===== config.mk =====
export PLATFORM = asap7
export DESIGN_NAME = motor_relay_driver_flat
export DESIGN_NICKNAME = d
export VERILOG_FILES = /design/src/rtl/motor_relay_driver_if.sv /design/src/rtl/motor_relay_driver.sv /design/src/flat_wrapper.sv
export SDC_FILE = /design/constraint.sdc
export NUM_CORES = 1
export LEC_CHECK = 0
export BUFFER_PORTS_ARGS = -buffer_cell BUFx2_ASAP7_75t_R
export CAP_MARGIN = 20
export CORE_ASPECT_RATIO = 0.5
export CORE_MARGIN = 1
export CORE_UTILIZATION = 30
export CORNER = BC
export CTS_CLUSTER_DIAMETER = 5
export DETAILED_ROUTE_END_ITERATION = 8
export GPL_TIMING_DRIVEN = 0
export HOLD_SLACK_MARGIN = 10.0
export REMOVE_ABC_BUFFERS = 1
export SLEW_MARGIN = 20
export SYNTH_ARGS = -nofsm -noshare
export SYNTH_HDL_FRONTEND = slang
export SYNTH_SLANG_ARGS = --single-unit

===== constraint.sdc =====
# times in ps, capacitances in fF
create_clock -name SYSCLK -period 250 [get_ports SYSCLK]
set_input_delay 0 -clock SYSCLK [delete_from_list [all_inputs] [get_ports SYSCLK]]
set_output_delay 0 -clock SYSCLK [all_outputs]
set_load 1 [all_outputs]

===== src/rtl/motor_relay_driver_if.sv =====
// -----------------------------------------------------------------------------
// motor_relay_driver_if
// Groups the command inputs and relay/status outputs of the window-motor relay
// driver so they travel as one bundle between the controller and the driver.
//
// Signals:
//   cmd_up      controller -> driver   request motor up (level, active-high)
//   cmd_down    controller -> driver   request motor down (level, active-high)
//   estop       controller -> driver   emergency stop / pinch (level, active-high)
//   Relay_UP_N  driver -> controller   up relay drive, active-low
//   Relay_DN_N  driver -> controller   down relay drive, active-low
//   busy        driver -> controller   high whenever the driver is not idle
//   state_o     driver -> controller   00 IDLE, 01 UP, 10 DOWN, 11 DEAD
//
// Modports:
//   master  the command source (drives commands, observes relays/status)
//   slave   the relay driver itself
// -----------------------------------------------------------------------------
interface motor_relay_driver_if;
    logic       cmd_up;
    logic       cmd_down;
    logic       estop;
    logic       Relay_UP_N;
    logic       Relay_DN_N;
    logic       busy;
    logic [1:0] state_o;

    modport master (
        output cmd_up, cmd_down, estop,
        input  Relay_UP_N, Relay_DN_N, busy, state_o
    );

    modport slave (
        input  cmd_up, cmd_down, estop,
        output Relay_UP_N, Relay_DN_N, busy, state_o
    );
endinterface


===== src/rtl/motor_relay_driver.sv =====
// -----------------------------------------------------------------------------
// motor_relay_driver
// Drives the two active-low window-motor relays from debounced up/down commands
// and an emergency-stop request. Every change of drive passes through a DEAD
// phase with both relays off (break-before-make), and a normal release is held
// off until the relay has been energised for a minimum time. All outputs come
// straight from registers, so no input can reach a relay combinationally.
//
// Parameters:
//   T_DEAD   dead-time cycles with both relays off (>= 1)
//   T_MINON  minimum energised cycles before a normal release (>= 1)
//   CNT_W    timer width; T_DEAD and T_MINON must be < 2**CNT_W
//
// Ports:
//   SYSCLK   1 kHz system tick, rising edge
//   RST      asynchronous active-high reset (forces DEAD, both relays off)
//   bus      motor_relay_driver_if.slave: commands in, relays/status out
// -----------------------------------------------------------------------------
module motor_relay_driver #(
    parameter int T_DEAD  = 10,
    parameter int T_MINON = 20,
    parameter int CNT_W   = 16
) (
    input  logic                 SYSCLK,
    input  logic                 RST,
    motor_relay_driver_if.slave  bus
);

    // Encoding is chosen so the state register is directly the state_o code.
    typedef enum logic [1:0] {
        ST_IDLE = 2'b00,
        ST_UP   = 2'b01,
        ST_DOWN = 2'b10,
        ST_DEAD = 2'b11
    } state_t;

    localparam logic [CNT_W-1:0] C_MINON    = CNT_W'(T_MINON);
    localparam logic [CNT_W-1:0] C_DEAD_END = CNT_W'(T_DEAD - 1);

    state_t           r_state;
    logic [CNT_W-1:0] r_tmr;
    logic             r_up_n;
    logic             r_dn_n;
    logic             r_busy;

    // A direction is released when its own command drops or the opposite one
    // appears (a conflict counts as a release request).
    logic w_rel_up;
    logic w_rel_dn;
    logic w_start_up;
    logic w_start_dn;

    assign w_rel_up   = !bus.cmd_up   || bus.cmd_down;
    assign w_rel_dn   = !bus.cmd_down || bus.cmd_up;
    assign w_start_up = !bus.estop && bus.cmd_up   && !bus.cmd_down;
    assign w_start_dn = !bus.estop && bus.cmd_down && !bus.cmd_up;

    // Each transition updates the state and its decoded outputs together, so
    // the relay registers always agree with r_state.
    // NOTE: all state here uses non-blocking assignments so every register
    // samples the pre-edge values; blocking would create order-dependent logic.
    always_ff @(posedge SYSCLK or posedge RST) begin
        if (RST) begin
            r_state <= ST_DEAD;
            r_tmr   <= '0;
            r_up_n  <= 1'b1;
            r_dn_n  <= 1'b1;
            r_busy  <= 1'b1;
        end else begin
            case (r_state)
                ST_IDLE: begin
                    if (w_start_up) begin
                        r_state <= ST_UP;
                        r_tmr   <= '0;
                        r_up_n  <= 1'b0;
                        r_busy  <= 1'b1;
                    end else if (w_start_dn) begin
                        r_state <= ST_DOWN;
                        r_tmr   <= '0;
                        r_dn_n  <= 1'b0;
                        r_busy  <= 1'b1;
                    end
                end

                ST_UP: begin
                    // estop bypasses the minimum on-time.
                    if (bus.estop || (w_rel_up && r_tmr >= C_MINON)) begin
                        r_state <= ST_DEAD;
                        r_tmr   <= '0;
                        r_up_n  <= 1'b1;
                    end else if (r_tmr < C_MINON) begin
                        r_tmr <= r_tmr + 1'b1;
                    end
                end

                ST_DOWN: begin
                    if (bus.estop || (w_rel_dn && r_tmr >= C_MINON)) begin
                        r_state <= ST_DEAD;
                        r_tmr   <= '0;
                        r_dn_n  <= 1'b1;
                    end else if (r_tmr < C_MINON) begin
                        r_tmr <= r_tmr + 1'b1;
                    end
                end

                ST_DEAD: begin
                    // Inputs are deliberately ignored here; the next drive
                    // decision is always re-made from IDLE.
                    if (r_tmr == C_DEAD_END) begin
                        r_state <= ST_IDLE;
                        r_tmr   <= '0;
                        r_busy  <= 1'b0;
                    end else begin
                        r_tmr <= r_tmr + 1'b1;
                    end
                end

                default: begin
                    r_state <= ST_DEAD;
                    r_tmr   <= '0;
                    r_up_n  <= 1'b1;
                    r_dn_n  <= 1'b1;
                    r_busy  <= 1'b1;
                end
            endcase
        end
    end

    assign bus.Relay_UP_N = r_up_n;
    assign bus.Relay_DN_N = r_dn_n;
    assign bus.busy       = r_busy;
    assign bus.state_o    = r_state;

endmodule


===== src/flat_wrapper.sv =====
// flat-port wrapper written by rule: the top's interface ports become plain ports
module motor_relay_driver_flat 
#(
    parameter int T_DEAD  = 10,
    parameter int T_MINON = 20,
    parameter int CNT_W   = 16
)
  (SYSCLK, RST, bus_cmd_up, bus_cmd_down, bus_estop, bus_Relay_UP_N, bus_Relay_DN_N, bus_busy, bus_state_o);
  motor_relay_driver_if bus_i ();
  input  logic SYSCLK;
  input  logic RST;
  input wire logic [$bits(bus_i.cmd_up)-1:0] bus_cmd_up;
  input wire logic [$bits(bus_i.cmd_down)-1:0] bus_cmd_down;
  input wire logic [$bits(bus_i.estop)-1:0] bus_estop;
  output wire logic [$bits(bus_i.Relay_UP_N)-1:0] bus_Relay_UP_N;
  output wire logic [$bits(bus_i.Relay_DN_N)-1:0] bus_Relay_DN_N;
  output wire logic [$bits(bus_i.busy)-1:0] bus_busy;
  output wire logic [$bits(bus_i.state_o)-1:0] bus_state_o;
  assign bus_i.cmd_up = bus_cmd_up;
  assign bus_i.cmd_down = bus_cmd_down;
  assign bus_i.estop = bus_estop;
  assign bus_Relay_UP_N = bus_i.Relay_UP_N;
  assign bus_Relay_DN_N = bus_i.Relay_DN_N;
  assign bus_busy = bus_i.busy;
  assign bus_state_o = bus_i.state_o;
  motor_relay_driver #(.T_DEAD(T_DEAD), .T_MINON(T_MINON), .CNT_W(CNT_W)) u_core (.SYSCLK(SYSCLK), .RST(RST), .bus(bus_i));
endmodule

==> results of run 1 <==
## critical path, delay by kind of cell, from the launching register on
family / cells / cell delay (ps)
AOI/OAI and AO/OA: 2 / 61
DFF: 1 / 65
and+or+nand+nor: 3 / 97
## synth_stat cells, types with 5 or more instances
cell	n	share of area
OR3x1	14	0.054
NAND2x1	5	0.019
OA21x2	12	0.054
OA211x2	6	0.031
OR4x1	10	0.045
AOI21x1	6	0.031
INVx1	15	0.029
AND3x1	5	0.019
DFFASRHQNx1	21	0.35
AO21x1	7	0.027
OR2x2	5	0.019
AND2x2	11	0.043
OAI21x1	7	0.036
## power by group
group          leakage (nW)  switching (mW)  internal [mW]
Clock                 0.272          0.0399         0.0341
Combinational          12.3          0.0488         0.0662
Sequential             2.43          0.0340          0.133
## metrics by stage
stage                     hold slack, ps   util  power, mW  setup slack [ps]  area (sq um)
after CTS                           16.5  0.351      0.357              14.0          25.4
after global placement              24.1  0.336      0.280              15.8          24.4
after floorplan                     7.35      -      0.268              32.1          22.4
final                               15.8  0.351      0.356              10.9          25.4
after detailed placement            25.0  0.336      0.282              17.1          24.4
after global routing                17.7  0.351      0.367              8.28          25.4
## registers in the layout, indices dropped and copies added, names as in the netlist
signal	flops
u_core.r_tmr	16
u_core.bus.state_o	2
u_core.bus.Relay_DN_N	1
u_core.bus.Relay_UP_N	1
u_core.bus.busy	1
## per-layer routing
metal	wire length, microns	up-vias
M4	17	13
M3	214	56
M7	0	-
M1	-	656
M5	11	0
M6	0	0
M2	175	989
## logic make-up (layout without fill, tap and decap cells)
group	after synthesis	after routing	synth area share
simple gates	70	70	0.308
compound gates	48	48	0.242
buf+inv	25	37	0.0754
flops	21	21	0.352
xor+xnor	3	3	0.0213
other cells	1	21	0.00193
## layout make-up
type,count,share of cell area
multi-input combinational,121,0.508
sequential,21,0.313
timing repair buffer,18,0.0516
tap,44,0.0505
tie,21,0.0361
inverter,15,0.0258
clock buffer,4,0.0149
## worst max-delay path by stage
| stage | from | to | cells past startpoint |
|---|---|---|---|
| 2_1_floorplan | u_core.r_tmr[12] | u_core.r_tmr[4] | 5 |
| 3_3_place_gp | u_core.r_tmr[12] | u_core.r_tmr[4] | 5 |
| 3_5_place_dp | u_core.r_tmr[12] | u_core.r_tmr[4] | 5 |
| 4_1_cts | u_core.r_tmr[12] | u_core.r_tmr[4] | 5 |
| 5_1_grt | u_core.r_tmr[12] | u_core.r_tmr[4] | 5 |
| 6_report | u_core.r_tmr[12] | u_core.r_tmr[4] | 5 |
## cells in the final DEF, fill, tap and decap left out, types with 2 or more instances in the layout
cell         netlist  layout
OAI22x1            2       2
OR5x1              3       3
INVx1             15      15
AND2x2            11      11
AND4x1             2       2
TIEHIx1            1      21
OR4x2              3       3
OA21x2            12      12
BUFx4              0       3
OA211x2            6       6
AOI211x1           2       2
AND3x1             5       5
AO21x1             7       7
OR4x1             10      10
BUFx2              4      19
AO32x1             2       2
XNOR2x2            2       2
AOI21x1            6       6
DFFASRHQNx1       21      21
AOI22x1            3       3
NOR2x1             4       4
OR2x2              5       5
NAND2x1            5       5
OR3x4              3       3
OR3x1             14      14
OAI21x1            7       7
## timing repair
item,in CTS,in global routing
resized for setup,0,0
hold buffers,9,0
endpoints found under the hold margin,20,0
==> impl_results.md, run 1 <==
* CTS Sinks at 21
* First-pass GRT wire length at roughly 700 microns
* P&R area growth vs syn at 12.4%
* Pins Over Slew Limit at 0
* Root buffer cell: BUFx4
* Row count at 22
* Period utilization at 0.957
* Sum Neg Setup Slack at 0 ps
* Initial detailed-routing violation count at 23
* Minimum clock period at ~240 ps
* Max FO, Critical Path at 14
* Mean Syn Cell Area at approximately 0.13 sq um
* Primary FF master, synth: DFFASRHQNx1
* Via-per-instance ratio at roughly 7.0
* WL per Instance at 1.72 microns
* Slew Limit Headroom at 0.543
* Leak at 15.0 nW
* Clk_skew at between 3 and 4 ps
* Synth unique cells at 34
* Initial core utilization at 0.312
* CP Data Required Time at approximately 280 ps
* Worst path slowest cell: DFFASRHQNx1
* Final nets at about 210
* Outcome: complete, no violations
* Core Footprint at approximately 72 sq um
* Warnings from Yosys at 1
* Worst setup SP type: register
* CP dominant cell by count: OA211x2
* RSZ-0062 raised after global routing: no
* Internal reg-to-reg setup slack at 11 ps
* Detail Route Antenna Nets at 0
* CTS clk-pin slew, worst paths at 19 ps
* Share of layout cells above drive strength 1 at 0.345
* Maximum VDD drop at around 4.0 mV
* Die width at between 10 and 15 microns
* Worst Tran Pin Value at 146 ps
* Sequential share of the synthesized area at 0.352
* Gr usage total at 0.0445
* Fin cells at about 240
* M3 Track Usage GR at 0.0924
* Clock Path Buffers at 2
* CP endpoint kind: register
* Clock Latency Late Sink at 40 ps
* Total number of vias at between 1,500 and 2,000
* Pin count of the biggest net entering global routing at 22
* GP Congestion at about 0.53
* Worst R2R End: u_core.r_tmr[4]
* M4 track demand over resource at 0.00934
* TritonCTS clock tree: built
* CP peak stage delay at around 65 ps
* Max Cap Viol at 0
* H-Tree Depth at 1
* Port bufs at 9
* HP Class: in2reg
* Hold Startpoint: bus_cmd_up
* GR Util M2 at 0.102
* Total congestion overflow at 0
* Crit Path Class: reg2reg
* Pwr Density at approximately 14,000 nW/um^2
* Post-synthesis cell area at ~23 sq um
* HPWL after DPL at roughly 300 microns
* Hold Fails Final Rpt at 0
* Synthesized flop and latch total at 21
* Die H at roughly 8 microns
* GR peak layer: M2
* Mapped Cells at about 170
* Number of buffers created by CTS at 3
* Fmax at roughly 4.2 GHz
* Worst Reg-to-Reg Cells at 5
* Reg area at around 8 sq um
* CP Cell Sequence: AND4x1, AND5x2, OA211x2, OR2x2, OA211x2
* I/O pin total at 10
* Final setup vio count at 0
* Post-CTS setup buffers at 0
* Overall routed net length at roughly 420 microns
* Die area at 116 sq um
* Asr flop ratio synth at 1.00
* Drt pass-1 iters at 3
* Vias in the first global route at 1,517
* DRC errors left at 0
* Worst Hold Depth at 6
* Worst Path Arrival at ~270 ps
* Ant. Diodes at 0
* Cells after DPL at ~230
* Fill cell count at ~350
* Multi-input logic area at approximately 13 sq um
* Critical R2R Launch: u_core.r_tmr[12]
* Hold Path End: u_core.bus.state_o[0]
(Power assumes the default switching activity.)
==> run 2: changes to the inputs <==
Settings changed: CTS_CLUSTER_DIAMETER 5 to 40, PLACE_DENSITY from default to 0.48.
==> run 2 against run 1 <==
Against the previous run:
- non-clock buffer count unchanged
- utilization unchanged
- sequential share of layout area unchanged
- combinational power about the same
- cell area unchanged
- sequential cell count unchanged
- clock skew decreased by 1.1 ps
- sequential power about the same
- fmax about the same
- critical endpoint unchanged
==> impl_results.md, run 2 (same netlist as run 1, synthesis figures left out) <==
* Outcome: complete, no violations
* Final nets at slightly above 200
* Sum Neg Setup Slack at 0 ps
* WP buf/inv at 0
* CP dominant cell by count: OA211x2
* Total number of vias at between 1,500 and 2,000
* Top reg by flops: u_core.r_tmr
* Pin count of the biggest net entering global routing at 22
* Critical Path Stages at 5
* RSZ-0062 raised after global routing: no
* Multi-input logic area at 12.9 sq um
* Worst Path Arrival at approximately 270 ps
* Worst Reg-to-Reg Cells at 5
* Fmax at 4.18 GHz
* Vias in the first global route at 1,508
* Sw Pwr at ~120 uW
* Initial core utilization at 0.312
* Most frequent cells in the layout: DFFASRHQNx1 (21), TIEHIx1 (21), BUFx2 (19)
* Critical path startpoint: u_core.r_tmr[12]
* Area after DPL at ~24 sq um
* Die H at 8.14 microns
* CP endpoint kind: register
* Port bufs at 9
* Worst Tran Pin Value at 146 ps
* HP Class: in2reg
* Clock Path Buffers at 2
* Final worst slack at around 11 ps
* Internal reg-to-reg setup slack at roughly 11 ps
* Final setup vio count at 0
* Combinational power share at 0.320
* Die width at ~14 microns
* GP Congestion at roughly 0.5
* Minimum clock period at around 240 ps
* Drt pass-1 iters at 4
* Clk network pwr share at 0.212
* Hold-fix buffers, CTS at 9
* Worst setup SP type: register
* Fin cells at around 240
* Clock Latency Late Sink at slightly above 40 ps
* Cells after DPL at 231
* I/O pin total at 10
* Slew Limit Headroom at 0.543
* Largest register FFs at 16
* Ant. Diodes at 0
* Share of layout cells above drive strength 1 at 0.345
* Int Pwr at around 230 uW
* Sw Ratio at 0.349
* Reg area at approximately 8.0 sq um
* CP top delay family: simple AND/OR/NAND/NOR gates
* Total congestion overflow at 0
* Critical R2R Launch: u_core.r_tmr[12]
* Row count at 22
* Overall routed net length at 462 microns
* Worst R2R End: u_core.r_tmr[4]
* Setup WS pre-CTS at 14.2 ps
* Root buffer cell: BUFx4
* Period utilization at 0.956
* CP endpoint: u_core.r_tmr[4]
* Die area at 116 sq um
* WL per Instance at about 1.9 microns
* Clk_skew at around 2.7 ps
* Maximum VDD drop at around 3.7 mV
* CP Data Required Time at approximately 280 ps
* Initial detailed-routing violation count at 40
* Crit Path Class: reg2reg
* Hold Fails Final Rpt at 0
* Post-CTS setup buffers at 0
* Gr usage total at 0.0486
* Pwr Total at roughly 360 uW
* Util after Layout at 0.351
* Max FO, Critical Path at 14
* Core Footprint at 72.5 sq um
* HPWL after DPL at 314 microns
* Cts repair resizes at 0
* Pins Over Slew Limit at 0
* Detail Route Antenna Nets at 0
* Worst path slowest cell: DFFASRHQNx1
* CTS Sinks at 21
* Final Cell Area at ~25 sq um
* CP peak stage delay at between 60 and 70 ps
* TritonCTS clock tree: built
* Hold Slack at approximately 16 ps
* Leak at roughly 15 nW
* Via-per-instance ratio at 7.11
* Sequential share of power at 0.468
* Fill cell count at roughly 370
* H-Tree Depth at 1
* CP Cell Sequence: AND4x1, AND5x2, OA211x2, OR2x2, OA211x2
* P&R area growth vs syn at 12.4%
* First-pass GRT wire length at roughly 740 microns
* Number of buffers created by CTS at 3
* Pwr Density at approximately 14,000 nW/um^2
* CTS clk-pin slew, worst paths at 19 ps
* Max Cap Viol at 0
* DRC errors left at 0
## run 2: cell counts in the layout (fill, tap and decap cells not counted)
No cell type changed its count.
## run 2: layer usage
layer,up-vias,routed length [microns],track usage
M1,656,-,-
M6,0,0,0
M5,0,11,0.0114
M7,-,0,0
M4,11,23,0.0120
M3,52,215,0.0902
M2,1017,211,0.123
## run 2: worst reg2reg max path, delay by kind of cell, from the launching register on
| kind | cells | stage delay [ps] |
|---|---|---|
| and+or+nand+nor | 3 | 100 |
| DFF | 1 | 65 |
| AOI/OAI and AO/OA | 2 | 62 |
## run 2: area by class of cell
cell class,count,area share
clock buffers,4,0.0149
well taps,44,0.0505
flip-flops and latches,21,0.313
multi-input cells,121,0.508
repair buffers,18,0.0516
inverters,15,0.0258
tie cells,21,0.0361
## run 2: worst min path at each step
stage / startpoint / to / cells past startpoint
global placement: bus_estop / u_core.bus.busy / 3
detailed placement: bus_estop / u_core.bus.busy / 3
global route: bus_cmd_up / u_core.bus.state_o[0] / 6
finish: bus_cmd_up / u_core.bus.state_o[0] / 6
floorplan: bus_estop / u_core.bus.busy / 2
CTS: bus_cmd_up / u_core.bus.state_o[0] / 6
## run 2: power by group through the flow
stage          combinational (mW)  sequential [mW]  clock, mW
4_1_cts                     0.114            0.168     0.0790
6_report                    0.115            0.167     0.0760
2_1_floorplan               0.102            0.166          0
3_5_place_dp                0.112            0.171          0
3_3_place_gp                0.111            0.170          0
5_1_grt                     0.120            0.170     0.0815
